===== config.mk =====
export PLATFORM = ihp-sg13g2
export DESIGN_NAME = match_scan_ctrl
export DESIGN_NICKNAME = d
export VERILOG_FILES = /design/src/rtl/match_scan_ctrl.sv
export SDC_FILE = /design/constraint.sdc
export NUM_CORES = 1
export LEC_CHECK = 0
export BUFFER_PORTS_ARGS = -buffer_cell sg13g2_buf_1
export CAP_MARGIN = 20
export CORE_MARGIN = 35
export CORE_UTILIZATION = 57
export CTS_BUF_LIST = sg13g2_buf_16
export CTS_CLUSTER_SIZE = 6
export DETAILED_ROUTE_END_ITERATION = 16
export GPL_ROUTABILITY_DRIVEN = 0
export HOLD_SLACK_MARGIN = 0.15
export PLACE_DENSITY = 0.79
export SLEW_MARGIN = 5
export SYNTH_ARGS = -nofsm -noshare
export SYNTH_HDL_FRONTEND = slang
export SYNTH_SLANG_ARGS = --single-unit

===== constraint.sdc =====
create_clock -name clk -period 1.7 [get_ports clk]
set_input_delay 0.17 -clock clk [delete_from_list [all_inputs] [get_ports clk]]
set_output_delay 0.17 -clock clk [all_outputs]
set_load 0.05 [all_outputs]

===== src/rtl/match_scan_ctrl.sv =====
// match_scan_ctrl: sequences one library-matching pass. Issues library
// addresses 0..LIB_DEPTH-1 to the sigma engine, keeps the K smallest returned
// sigmas (tagged with their library address) in a sorted table, then streams
// the ranked table out and pulses done.
//
// Ports:
//   clk, rst_n          clock, asynchronous active-low reset
//   start               begin a pass (sampled only while idle)
//   busy, done, err     pass in progress, end-of-pass pulse, sticky stray-result flag
//   lib_rd/lib_ready/lib_addr       address request handshake to the engine
//   sig_valid/sig_data              sigma results, returned in issue order
//   out_valid/out_ready/out_rank/out_sigma/out_addr/out_last  ranked report stream
module match_scan_ctrl #(
  parameter int unsigned LIB_DEPTH = 64,
  parameter int unsigned ADDR_W    = 6,
  parameter int unsigned SIG_W     = 18,
  parameter int unsigned K         = 7
) (
  input  logic              clk,
  input  logic              rst_n,
  input  logic              start,
  output logic              busy,
  output logic              done,
  output logic              err,
  output logic              lib_rd,
  input  logic              lib_ready,
  output logic [ADDR_W-1:0] lib_addr,
  input  logic              sig_valid,
  input  logic [SIG_W-1:0]  sig_data,
  output logic              out_valid,
  input  logic              out_ready,
  output logic [2:0]        out_rank,
  output logic [SIG_W-1:0]  out_sigma,
  output logic [ADDR_W-1:0] out_addr,
  output logic              out_last
);

  localparam int unsigned CNT_W = $clog2(LIB_DEPTH + 1);

  typedef enum logic [2:0] {
    S_IDLE, S_CLEAR, S_ISSUE, S_DRAIN, S_REPORT, S_DONE
  } state_t;

  state_t             state_q, state_d;
  logic [CNT_W-1:0]   issue_cnt_q, issue_cnt_d;
  logic [CNT_W-1:0]   rcv_cnt_q, rcv_cnt_d;
  logic [2:0]         rpt_idx_q, rpt_idx_d;
  logic               err_d;
  logic               sig_ok;

  logic [SIG_W-1:0]   slot_sig_q [K];
  logic [ADDR_W-1:0]  slot_addr_q [K];
  logic [SIG_W-1:0]   slot_sig_d [K];
  logic [ADDR_W-1:0]  slot_addr_d [K];
  logic [SIG_W-1:0]   ins_sig [K];
  logic [ADDR_W-1:0]  ins_addr [K];
  logic [K-1:0]       lt;
  logic [ADDR_W-1:0]  tag;

  // Sorted insert: the table is ascending, so lt[] is monotone (once a slot
  // compares greater, every later slot does too). The first set bit takes the
  // new entry, later set bits take their predecessor, the old tail falls off.
  // Strict compare keeps earlier addresses ahead on ties and never inserts all-ones.
  always_comb begin
    tag = ADDR_W'(rcv_cnt_q);
    for (int i = 0; i < K; i++) begin
      lt[i] = (sig_data < slot_sig_q[i]);
    end
    ins_sig[0]  = lt[0] ? sig_data : slot_sig_q[0];
    ins_addr[0] = lt[0] ? tag      : slot_addr_q[0];
    for (int i = 1; i < K; i++) begin
      if (!lt[i]) begin
        ins_sig[i]  = slot_sig_q[i];
        ins_addr[i] = slot_addr_q[i];
      end else if (!lt[i-1]) begin
        ins_sig[i]  = sig_data;
        ins_addr[i] = tag;
      end else begin
        ins_sig[i]  = slot_sig_q[i-1];
        ins_addr[i] = slot_addr_q[i-1];
      end
    end
  end

  // Next-state, counters, table and sticky error.
  always_comb begin
    state_d     = state_q;
    issue_cnt_d = issue_cnt_q;
    rcv_cnt_d   = rcv_cnt_q;
    rpt_idx_d   = rpt_idx_q;
    err_d       = err;
    slot_sig_d  = slot_sig_q;
    slot_addr_d = slot_addr_q;
    sig_ok      = ((state_q == S_ISSUE) || (state_q == S_DRAIN)) &&
                  (rcv_cnt_q != CNT_W'(LIB_DEPTH));

    unique case (state_q)
      S_IDLE: begin
        if (start) state_d = S_CLEAR;
      end
      S_CLEAR: begin
        for (int i = 0; i < K; i++) begin
          slot_sig_d[i]  = '1;
          slot_addr_d[i] = '1;
        end
        issue_cnt_d = '0;
        rcv_cnt_d   = '0;
        rpt_idx_d   = '0;
        err_d       = 1'b0;
        state_d     = S_ISSUE;
      end
      S_ISSUE: begin
        if (lib_rd && lib_ready) begin
          issue_cnt_d = issue_cnt_q + CNT_W'(1);
          if (issue_cnt_q == CNT_W'(LIB_DEPTH - 1)) state_d = S_DRAIN;
        end
      end
      S_DRAIN: begin
        if (rcv_cnt_q == CNT_W'(LIB_DEPTH)) state_d = S_REPORT;
      end
      S_REPORT: begin
        if (out_valid && out_ready) begin
          if (rpt_idx_q == 3'(K - 1)) state_d = S_DONE;
          else                        rpt_idx_d = rpt_idx_q + 3'd1;
        end
      end
      S_DONE: begin
        state_d = S_IDLE;
      end
      default: state_d = S_IDLE;
    endcase

    // A result outside the collection window is dropped and flagged; this
    // also overrides the clear in CLEAR so a stray there is not lost.
    if (sig_valid) begin
      if (sig_ok) begin
        slot_sig_d  = ins_sig;
        slot_addr_d = ins_addr;
        rcv_cnt_d   = rcv_cnt_q + CNT_W'(1);
      end else begin
        err_d = 1'b1;
      end
    end
  end

  // State, counters, table and registered outputs.
  always_ff @(posedge clk or negedge rst_n) begin
    if (!rst_n) begin
      state_q     <= S_IDLE;
      issue_cnt_q <= '0;
      rcv_cnt_q   <= '0;
      rpt_idx_q   <= '0;
      for (int i = 0; i < K; i++) begin
        slot_sig_q[i]  <= '1;
        slot_addr_q[i] <= '1;
      end
      busy      <= 1'b0;
      done      <= 1'b0;
      err       <= 1'b0;
      lib_rd    <= 1'b0;
      lib_addr  <= '0;
      out_valid <= 1'b0;
      out_rank  <= '0;
      out_sigma <= '0;
      out_addr  <= '0;
      out_last  <= 1'b0;
    end else begin
      state_q     <= state_d;
      issue_cnt_q <= issue_cnt_d;
      rcv_cnt_q   <= rcv_cnt_d;
      rpt_idx_q   <= rpt_idx_d;
      slot_sig_q  <= slot_sig_d;
      slot_addr_q <= slot_addr_d;
      busy        <= (state_d != S_IDLE);
      done        <= (state_d == S_DONE);
      err         <= err_d;
      lib_rd      <= (state_d == S_ISSUE);
      lib_addr    <= (state_d == S_ISSUE) ? ADDR_W'(issue_cnt_d) : '0;
      out_valid   <= (state_d == S_REPORT);
      if (state_d == S_REPORT) begin
        out_rank  <= rpt_idx_d;
        out_sigma <= slot_sig_d[rpt_idx_d];
        out_addr  <= slot_addr_d[rpt_idx_d];
        out_last  <= (rpt_idx_d == 3'(K - 1));
      end else begin
        out_rank  <= '0;
        out_sigma <= '0;
        out_addr  <= '0;
        out_last  <= 1'b0;
      end
    end
  end

endmodule


==> impl_metrics.py, run 1 <==
metrics = {
    "drt": {
        "metal4_length_mm": 32.2,
        "avgRoutedWirePerCell_um": 43.8,
        "wl_metal3_mm": 45.0,
        "num_vias": 23800,
        "vias_per_cell": 8.38,
        "wl_mm": 124,
        "final_antenna_net_count": 0,
        "wl_metal2_mm": 44.1,
        "drtPass1Iterations": 7,
        "drt-initial-drc-count": 3993,
        "post-route-drc-count": 0,
    },
    "synth": {
        "yosys.area.top_type": "dfrbpq_1",
        "synth_compound_area_share_pct": 21.2,
        "syn_nets": 2082,
        "syn_avg_cell_area_um2": 14.0,
        "netlist_instances": 2058,
        "synth_comb_area_leader": "compound AO/OA/AOI/OAI gates",
        "yosys.area_share.xor_xnor_pct": 1.91,
        "synth.distinct_cells": 38,
        "yosys-mux-area-fraction_pct": 5.78,
        "ys_seq_elements": 227,
        "ys_top_cells_by_area": "dfrbpq_1 38%, a21oi_1 6.7%, o21ai_1 5.9%, mux2_1 5.8%, a221oi_1 4.2%",
        "syn_area_um2": 28900,
        "synth.yosys.seq_area_share_pct": 38.5,
        "ys_warn_count": 1,
        "ys.flop_type": "dfrbpq_1",
        "synthSimpleGateAreaFrac_pct": 19.6,
        "synth_top_area_share_pct": 38.5,
    },
    "timing": {
        "slew_violations": 0,
        "rsz0062_at_grt": "yes",
        "hold_viol": 0,
        "clock.fmax_mhz": 415,
        "fin_crit_ns": 2.41,
        "finalSetupViolations": 193,
        "finalCritPeriodShare_pct": 142,
        "whs_ns": 0.234,
        "tightest_slew_ns": 0.370,
        "fanout_violations": 0,
        "slew_headroom_pct": 85.2,
        "setup_ws_ns": -0.710,
        "clock_skew_ns": 0.0151,
    },
    "critical_path": {
        "endpoint_kind": "flip-flop",
        "required_ns": 1.84,
        "cp.arrival_ns": 2.55,
        "cp_cell_sequence": "buf_1 -> inv_1 -> a21oi_1 -> o21ai_1 -> buf_2 -> nor3_2 -> a22oi_1 -> buf_1 -> nand3_1 -> buf_1 -> and3_2 -> buf_8 -> buf_16 -> a221oi_1 -> nor2_1 -> a21oi_1",
        "cp_slowest_cell": "a221oi_1",
        "cp_top_family": "buffers and inverters",
        "crit_fanout": 8,
        "cpPeakStageDelay_ns": 0.24,
        "path_buf_inv": 7,
        "cp-start-kind": "flip-flop",
        "crit_type": "reg2reg",
        "cpMostUsedCell": "buf_1",
    },
    "floorplanning": {
        "die-area_um2": 87100,
        "rows": 58,
        "die_x_um": 295,
        "die_h_um": 295,
        "start_util_pct": 58.6,
        "io_pins": 63,
        "coreArea_um2": 49400,
        "tap_cells": 0,
    },
    "final_layout": {
        "fillCellCount": 1195,
        "drive_above_1_share_pct": 24.1,
        "multi_input_area_um2": 14900,
        "diodes": 0,
        "fin_nets": 2858,
        "seqCellArea_um2": 11200,
        "area_delta_synth_final_pct": 40.3,
    },
    "min_path": {
        "hold_class": "in2reg",
    },
    "pwr": {
        "p_per_area_nw_per_um2": 844,
        "total_power_mw": 34.2,
        "vdd_ir_drop_max_uv": 19900,
        "p_leak_nw": 1080,
    },
    "global_route": {
        "grt_max_degree": 9,
        "grt.overflow.total": 0,
        "grt_usage_pct": 13.8,
        "antenna_found_initial": 0,
        "grt_pass1_vias": 18500,
        "grt_pass1_wl_mm": 140,
    },
    "cts": {
        "numClockSinks": 227,
        "cts_tree": "done",
        "clock_path_buffers": 3,
        "clockRootBuffer": "buf_16",
        "clk_pin_slew_ns": 0.03,
        "htree_levels": 3,
        "worstSkewPairLatency_ns": 0.28,
        "cts-buffers-inserted": 47,
        "holdBufCountCts": 0,
    },
    "placed_design": {
        "dp_hpwl_mm": 61.0,
        "preCtsSetupSlack_ns": -0.553,
        "portBuffers": 62,
    },
    "outcome": {
        "status": "complete, but fails checks",
        "violations": "setup timing",
    },
    "run": {
        "maxCapViolations": 0,
    },
}
[power by group]
part           switching (mW)  total [mW]  internal [mW]
Sequential               1.20        11.1           9.85
Combinational            9.24        16.8           7.57
Clock                    2.17        6.37           4.20
Total                    12.6        34.2           21.6
[layout make-up]
class / count / area share [%]
clock buffer: 49 / 5.48
inverter: 171 / 2.48
timing repair buffer: 1003 / 27.6
sequential: 227 / 27.6
clock inverter: 4 / 0.0537
multi-input combinational: 1384 / 36.8
[tightest hold or removal path: cells and delay by family]
kind	cells	cell delay (ns)
AOI/OAI and AO/OA	1	0.09
buffers and inverters	2	0.21
[synthesized netlist by cell type, types with 13 or more instances]
| cell type | count |
|---|---|
| dfrbpq_1 | 227 |
| a21oi_1 | 214 |
| o21ai_1 | 189 |
| inv_1 | 163 |
| nor2_1 | 158 |
| nand3_1 | 127 |
| nand2_1 | 122 |
| buf_1 | 117 |
| a22oi_1 | 93 |
| mux2_1 | 92 |
| buf_2 | 86 |
| a221oi_1 | 83 |
| nor3_1 | 66 |
| buf_4 | 56 |
| and2_1 | 41 |
| nand2b_1 | 35 |
| nor2b_1 | 26 |
| or2_1 | 23 |
| xnor2_1 | 21 |
| a21o_1 | 18 |
| buf_8 | 17 |
| xor2_1 | 17 |
| nand4_1 | 13 |
[placed cells by master (no fill, tap or decap), drive strengths merged, types with 13 or more instances in the layout]
master  netlist  routed
dfrbpq      227     227
nand2b       35      35
nor2b        26      26
buf         276    1052
nor3         67      67
a21oi       215     215
a22oi        93      93
nor2        161     161
nand3       127     127
o21ai       189     189
a21o         18      18
a221oi       83      83
nand4        13      13
xnor2        21      21
xor2         17      17
and2         41      41
nand2       124     124
or2          23      23
mux2         92      92
inv         171     175
[registers in the layout (all words and copies together), names as in the netlist, 3 cells and up]
| name | count |
|---|---|
| lib_addr | 6 |
| rpt_idx_q | 3 |
| issue_cnt_q | 7 |
| rcv_cnt_q | 7 |
| slot_addr_q | 42 |
| out_sigma | 18 |
| out_addr | 6 |
| slot_sig_q | 126 |
| out_rank | 3 |
| state_q | 3 |
[per-layer routing]
metal   vias to the layer above  part of all wire, %  GRT usage [%]
Metal1                     8824                    -              -
Metal2                    10600                   35           33.6
Metal3                     3952                   36           19.6
Metal4                      429                   26           3.86
Metal5                        -                  2.5          0.147
[cell families (layout without fill, tap and decap cells)]
group,after synthesis,after routing
muxes,92,92
AOI/OAI and AO/OA,598,598
and+or+nand+nor,656,656
xor gates and xnor gates,38,38
buffers and inverters,447,1227
DFF,227,227
[path summary, 6_finish.rpt]
check                               startpoint         endpoint  slack [ns]  cells after the start
worst min-delay path               sig_data[1]  slot_sig_q[109]        0.23                      3
worst max register to register  slot_sig_q[62]     out_sigma[3]       -0.71                     16
min in group asynchronous                rst_n         out_last        0.46                      2
max in group asynchronous                rst_n   slot_sig_q[58]        0.74                      4
worst min register to register  slot_addr_q[4]   slot_addr_q[4]        0.30                      2
worst max-delay path            slot_sig_q[62]     out_sigma[3]       -0.71                     16
[per-stage QoR]
stage,setup TNS (ns),util (%),instances,instance area (um2)
after global placement,-35.52,68.4,2631,33800
after detailed placement,-50.84,68.4,2631,33800
after CTS,-7.43,75.9,2738,37400
after global routing,-61.49,82.2,2838,40600
after floorplan,-0.576,-,2058,29100
final,-62.48,82.2,2838,40600
[timing repair]
| item | in CTS | in global routing |
|---|---|---|
| gates cloned | 0 | 0 |
| gates resized for setup | 177 | 389 |
| pin swaps | 127 | 174 |
| setup endpoints to repair | 166 | 195 |
| setup buffers | 76 | 157 |
Note: power is estimated with default switching activity, not from simulation.
==> inputs of run 2 (changes only) <==
--- a/config.mk
+++ b/config.mk
@@ -6,8 +6,9 @@
 export NUM_CORES = 1
 export LEC_CHECK = 0
+export ABC_AREA = 1
 export BUFFER_PORTS_ARGS = -buffer_cell sg13g2_buf_1
 export CAP_MARGIN = 20
 export CORE_MARGIN = 35
-export CORE_UTILIZATION = 57
+export CORE_UTILIZATION = 58
 export CTS_BUF_LIST = sg13g2_buf_16
 export CTS_CLUSTER_SIZE = 6
@@ -15,5 +16,5 @@
 export GPL_ROUTABILITY_DRIVEN = 0
 export HOLD_SLACK_MARGIN = 0.15
-export PLACE_DENSITY = 0.79
+export PLACE_DENSITY = 0.8
 export SLEW_MARGIN = 5
 export SYNTH_ARGS = -nofsm -noshare
==> constraint.sdc (replaced) <==
create_clock -name clk -period 1.7 [get_ports clk]
set_input_delay 0.17 -clock clk [delete_from_list [all_inputs] [get_ports clk]]
set_output_delay 0.17 -clock clk [all_outputs]
set_load 0.01 [all_outputs]
==> run 2 against run 1 <==
  * The flow still finishes with violations (setup timing)
  * Cell area rose by 19%
  * Worst hold slack improved by 0.054 ns
  * Register-to-register slack got worse by 0.22 ns
  * Cell count rose by 31%
  * Clock power rose by 3.3%
  * Combinational power rose by 35%
  * Power rose by 17%
  * Synthesized area rose by 12%
  * First-iteration DRC count rose by 27%
  * Non-clock buffer count rose by 171
  * Largest cell class unchanged
==> impl_metrics.py, run 2 <==
metrics = {
    "critical_path": {
        "path_buf_inv": 5,
        "r2r_cells": 23,
        "critPathLaunch": "slot_sig_q[45]",
        "cp_slowest_cell": "dfrbpq_1",
        "cp_top_family": "simple AND/OR/NAND/NOR gates",
        "endpoint": "out_addr[1]",
        "cpPeakStageDelay_ns": 0.25,
        "cp_cell_sequence": "nand2_1 -> inv_1 -> nor3_1 -> nand2b_1 -> o21ai_1 -> buf_2 -> nand3_1 -> nand2_2 -> nand2_2 -> nand2_2 -> buf_8 -> buf_16 -> buf_16 -> nand2_2 -> nand2_2 -> nand2_2 -> nand3_1 -> nand2_1 -> nand2_1 -> nand2_1 -> nor2_1 -> nor2_2 -> nor2b_2",
        "cp.arrival_ns": 2.77,
        "crit_fanout": 6,
        "r2r-end": "out_addr[1]",
        "crit_type": "reg2reg",
        "r2r_slack_ns": -0.93,
        "required_ns": 1.84,
        "path_depth": 23,
        "cpMostUsedCell": "nand2_2",
        "endpoint_kind": "flip-flop",
        "rr_startpoint": "slot_sig_q[45]",
        "cp-start-kind": "flip-flop",
    },
    "timing": {
        "finalSetupTns_ns": -100.56,
        "finalSetupViolations": 207,
        "rsz0062_at_grt": "yes",
        "clock_skew_ns": 0.0156,
        "slew_violations": 0,
        "slew_headroom_pct": 83.0,
        "fin_crit_ns": 2.63,
        "fanout_violations": 0,
        "tightest_slew_ns": 0.426,
        "setup_ws_ns": -0.933,
        "hold_viol": 0,
        "finalCritPeriodShare_pct": 155,
        "clock.fmax_mhz": 380,
        "whs_ns": 0.288,
    },
    "floorplanning": {
        "die_x_um": 306,
        "start_util_pct": 59.4,
        "die-area_um2": 93500,
        "coreArea_um2": 54300,
        "tap_cells": 0,
        "die_h_um": 306,
        "io_pins": 63,
        "rows": 61,
    },
    "final_layout": {
        "diodes": 0,
        "area_delta_synth_final_pct": 49.5,
        "stdcell_area_um2": 48200,
        "largest_reg_flops": 126,
        "fin_nets": 3726,
        "layoutNonFillerInstCount": 3711,
        "largest-register": "slot_sig_q",
        "final_core_util_pct": 88.8,
        "fillCellCount": 1142,
        "final_cell_mix": "784 x buf_1, 594 x nand2_1, 400 x nand2_2",
        "layout_commonest_cell": "buf_1",
        "drive_above_1_share_pct": 31.0,
        "largest_registers": "slot_sig_q (126), slot_addr_q (42), out_sigma (18)",
    },
    "placed_design": {
        "portBuffers": 62,
        "placed_cell_area_um2": 39400,
        "dp_hpwl_mm": 74.3,
        "placed_cells": 3508,
    },
    "synth": {
        "synth.most_common_cell": "nand2_1",
        "ys_top_cells_by_area": "dfrbpq_1 34%, nand2_1 21%, nand3_1 9.3%, a21oi_1 4.9%, nor2_1 3.9%",
        "syn_nets": 2711,
        "syn_avg_cell_area_um2": 12.0,
        "netlist_instances": 2687,
        "ys_seq_elements": 227,
        "synthTopCellsByCount": "935 x nand2_1, 331 x nand3_1, 227 x dfrbpq_1",
        "yosys.area.top_type": "dfrbpq_1",
        "ys_warn_count": 1,
        "syn_area_um2": 32300,
        "synth.yosys.seq_area_share_pct": 34.5,
        "ys.flop_type": "dfrbpq_1",
        "synth_top_area_share_pct": 34.5,
        "synth.distinct_cells": 34,
    },
    "drt": {
        "drt-initial-drc-count": 5065,
        "drtPass1Iterations": 9,
        "num_vias": 29500,
        "avgRoutedWirePerCell_um": 43.3,
        "post-route-drc-count": 0,
        "vias_per_cell": 7.94,
        "wl_mm": 161,
        "final_antenna_net_count": 0,
    },
    "global_route": {
        "antenna_found_initial": 0,
        "grt_max_degree": 9,
        "grt_pass1_wl_mm": 184,
        "grt_usage_pct": 16.8,
        "grt.overflow.total": 0,
        "grt_pass1_vias": 23800,
    },
    "cts": {
        "worstSkewPairLatency_ns": 0.28,
        "cts_tree": "done",
        "clockRootBuffer": "buf_16",
        "cts-buffers-inserted": 47,
        "numClockSinks": 227,
        "htree_levels": 3,
        "clk_pin_slew_ns": 0.03,
        "clock_path_buffers": 3,
    },
    "run": {
        "maxCapViolations": 0,
    },
    "outcome": {
        "violations": "setup timing",
        "status": "complete, but fails checks",
    },
    "pwr": {
        "p_per_area_nw_per_um2": 832,
        "internal-power_mw": 23.7,
        "p_leak_nw": 1050,
        "swShare_pct": 40.9,
        "clkPwrFrac_pct": 16.4,
        "p_sw_mw": 16.4,
        "seq_power_share_pct": 27.2,
        "comb_power_share_pct": 56.4,
        "vdd_ir_drop_max_uv": 14900,
    },
    "min_path": {
        "hold_class": "in2reg",
    },
}
==> run 2: cell families (layout without fill, tap and decap cells) <==
logic type / count (synthesis) / in the layout / synth area share, %
flip-flops: 227 / 227 / 34.5
AO/OA/AOI/OAI: 337 / 337 / 10.1
AND/OR/NAND/NOR: 1675 / 1675 / 42.2
XOR/XNOR: 9 / 9 / 0.405
buffers and inverters: 439 / 1463 / 12.8
==> run 2: worst min path at each step <==
stage | start | end | slack (ns) | depth (start not counted)
after floorplan | rst_n | busy | 0.27 | 0
after global placement | issue_cnt_q[6] | issue_cnt_q[6] | 0.28 | 2
after detailed placement | err | err | 0.30 | 2
after CTS | out_ready | done | 0.20 | 4
after global routing | out_ready | done | 0.25 | 4
final | out_ready | done | 0.29 | 4
==> run 2: power by group through the flow <==
stage	logic (mW)	registers (mW)	clock network, mW
2_1_floorplan	7.80	10.3	0
3_3_place_gp	13.0	10.4	0
3_5_place_dp	13.5	10.5	0
4_1_cts	15.6	10.5	6.17
5_1_grt	22.9	10.9	6.63
6_report	22.7	10.9	6.58
==> run 2: stage by stage <==
stage          power (mW)  setup WS [ns]
5_1_grt              40.5          -1.02
4_1_cts              32.3         -0.510
3_3_place_gp         23.4         -0.961
6_report             40.1         -0.933
2_1_floorplan        18.1         -0.101
3_5_place_dp         24.0          -1.00
==> run 2: worst register-to-register path: cells and delay by family, from the launching register on <==
kind	cells	stage delay [ns]
simple gates	17	1.61
buf+inv	5	0.47
flops	1	0.25
compound gates	1	0.15
==> run 2: metal layers <==
layer,global-route usage [%],vias to the layer above,wire length [um]
Metal4,8.06,914,48200
Metal1,-,10800,-
Metal3,22.0,4931,52100
Metal2,39.7,12900,55800
Metal5,0.204,-,4610
==> run 2: layout make-up <==
class                   count  area (um2)  share of cell area (%)
inverters                 231        1500                    3.12
repair buffers           1174       14300                    29.7
clock buffers              49        2220                    4.61
clock inverters             9        49.0                   0.102
flip-flops and latches    227       11200                    23.1
multi-input cells        2021       19000                    39.3
==> run 2: repair_timing <==
action	4_1_cts	5_1_grt
pin swaps	110	165
setup buffers	134	146
setup endpoints to repair	200	209
resized for setup	274	608
hold endpoints to repair	1	0
hold buffers	1	0
==> inputs of run 3 (changes only) <==
Settings changed: CORE_MARGIN 35 to default.
Clock period 1.7 ns to 2.2 ns, I/O delays scaled along.
==> run 3 against run 2 <==
  * The flow still finishes with violations (setup timing)
  * Fmax grew 18%
  * Combinational power shrank 56%
  * Routed wire length shrank 45%
  * Cell count shrank 13%
  * Non-clock buffer count shrank 487
  * Power shrank 42%
==> impl_metrics.py, run 3 (same netlist as run 2, synthesis figures left out) <==
metrics = {
    "outcome": {
        "status": "complete, but fails checks",
        "violations": "setup timing",
    },
    "global_route": {
        "grt_pass1_wl_mm": 131,
        "grt.overflow.total": 0,
        "grt_usage_pct": 15.0,
        "grt_max_degree": 9,
        "antenna_found_initial": 0,
        "grt_pass1_vias": 18800,
    },
    "timing": {
        "rsz0062_at_grt": "yes",
        "finalSetupViolations": 18,
        "tightest_slew_ns": 0.392,
        "whs_ns": 0.253,
        "fanout_violations": 0,
        "slew_headroom_pct": 84.4,
        "finalCritPeriodShare_pct": 102,
        "clock_skew_ns": 0.00752,
        "hold_viol": 0,
        "clock.fmax_mhz": 447,
        "setup_ws_ns": -0.0379,
        "fin_crit_ns": 2.24,
        "slew_violations": 0,
    },
    "critical_path": {
        "r2r_slack_ns": -0.04,
        "critPathLaunch": "slot_sig_q[57]",
        "endpoint_kind": "flip-flop",
        "cp.arrival_ns": 2.39,
        "crit_type": "reg2reg",
        "rr_startpoint": "slot_sig_q[57]",
        "r2r_cells": 27,
        "r2r-end": "out_addr[1]",
        "crit_fanout": 7,
        "required_ns": 2.35,
        "endpoint": "out_addr[1]",
        "cp-start-kind": "flip-flop",
    },
    "cts": {
        "htree_levels": 3,
        "cts-buffers-inserted": 47,
        "clockRootBuffer": "buf_16",
        "clk_pin_slew_ns": 0.02,
        "cts_tree": "done",
        "worstSkewPairLatency_ns": 0.26,
        "clock_path_buffers": 3,
        "numClockSinks": 227,
    },
    "min_path": {
        "hold_class": "in2reg",
        "hp-start": "lib_ready",
    },
    "floorplanning": {
        "tap_cells": 0,
        "die-area_um2": 73400,
        "die_h_um": 271,
        "die_x_um": 271,
        "rows": 62,
        "start_util_pct": 58.5,
        "io_pins": 63,
        "coreArea_um2": 55100,
    },
    "placed_design": {
        "dp_hpwl_mm": 65.1,
        "preCtsSetupSlack_ns": -0.522,
        "portBuffers": 62,
    },
    "drt": {
        "final_antenna_net_count": 0,
        "wl_mm": 88.3,
        "post-route-drc-count": 0,
        "vias_per_cell": 6.51,
        "drtPass1Iterations": 5,
        "drt-initial-drc-count": 1710,
        "avgRoutedWirePerCell_um": 27.5,
        "num_vias": 20900,
    },
    "final_layout": {
        "largest-register": "slot_sig_q",
        "final_core_util_pct": 71.0,
        "final_cell_mix": "817 x nand2_1, 496 x buf_1, 331 x nand3_1",
        "layout_commonest_cell": "nand2_1",
        "area_delta_synth_final_pct": 21.2,
        "fin_nets": 3239,
        "drive_above_1_share_pct": 19.0,
        "largest_reg_flops": 126,
        "diodes": 0,
        "largest_registers": "slot_sig_q (126), slot_addr_q (42), out_sigma (18)",
    },
    "pwr": {
        "vdd_ir_drop_max_uv": 20800,
        "p_leak_nw": 1290,
        "total_power_mw": 23.1,
        "p_per_area_nw_per_um2": 591,
    },
    "run": {
        "maxCapViolations": 0,
    },
}
[run 3: cell types whose count changed in the layout (fill, tap and decap cells not counted), sizes merged]
cell         change
buf            -488
dlygate4sd3      +1
inv              -8
[run 3: report_power, final]
| part | internal (mW) | total, mW | switching (mW) |
|---|---|---|---|
| Sequential | 7.53 | 8.27 | 0.746 |
| Combinational | 4.19 | 10.1 | 5.91 |
| Clock | 3.24 | 4.74 | 1.51 |
| Total | 15.0 | 23.1 | 8.16 |
[run 3: area by class of cell]
type / count / area (um2)
fillers: 2610 / 16000
repair buffers: 687 / 6640
flip-flops and latches: 227 / 11100
clock inverters: 1 / 5.44
clock buffers: 49 / 2220
multi-input cells: 2021 / 17700
inverters: 231 / 1420
[run 3: through the flow]
stage	TNS, ns	std cells	area [um2]
3_3_place_gp	-23.59	3096	35100
6_report	-0.280	3216	39100
2_1_floorplan	0	2687	32300
5_1_grt	-3.94	3216	39100
3_5_place_dp	-31.55	3096	35100
4_1_cts	0	3158	37600
[run 3: how the worst min path moves through the flow]
stage / endpoint / slack, ns / cells past startpoint
after CTS: state_q[0] / 0.18 / 3
after floorplan: issue_cnt_q[6] / 0.27 / 2
after global placement: issue_cnt_q[6] / 0.29 / 2
final: lib_addr[0] / 0.25 / 5
after detailed placement: issue_cnt_q[6] / 0.30 / 2
after global routing: lib_addr[0] / 0.24 / 5
[run 3: metal layers]
| layer | track usage [%] | vias up | share of wire (%) | routed length (um) |
|---|---|---|---|---|
| Metal4 | 1.12 | 65 | 12 | 10500 |
| Metal3 | 23.3 | 1515 | 42 | 37300 |
| Metal5 | 0.118 | - | 0.89 | 790 |
| Metal1 | - | 9758 | - | - |
| Metal2 | 36.8 | 9595 | 45 | 39800 |
[run 3: worst max-delay path: stages, from the launching register on]
cell	delay, ns
dfrbpq_2	0.21
xnor2_1	0.12
nor2_1	0.08
nand2_1	0.08
nand2_2	0.06
nand2_2	0.05
nand2_1	0.05
nand2_2	0.07
nand2_2	0.05
nand2_2	0.06
nand2_2	0.05
nand2_2	0.05
nand2_2	0.04
nand2_1	0.06
nand2_1	0.05
nand2_2	0.06
nand3_1	0.06
buf_4	0.11
nand2_2	0.12
buf_8	0.13
buf_8	0.09
nand2_1	0.05
nand3_1	0.13
nand2_2	0.07
nand2_2	0.06
nand2_2	0.05
nand2_2	0.04
nor2b_2	0.08
[run 3: what timing repair did]
item                                    CTS  global route
hold buffers                              2             0
pin swaps                                10            79
endpoints found under the setup margin   55            67
endpoints found under the hold margin     2             0
setup buffers                            12            61
gates resized for setup                  44           231
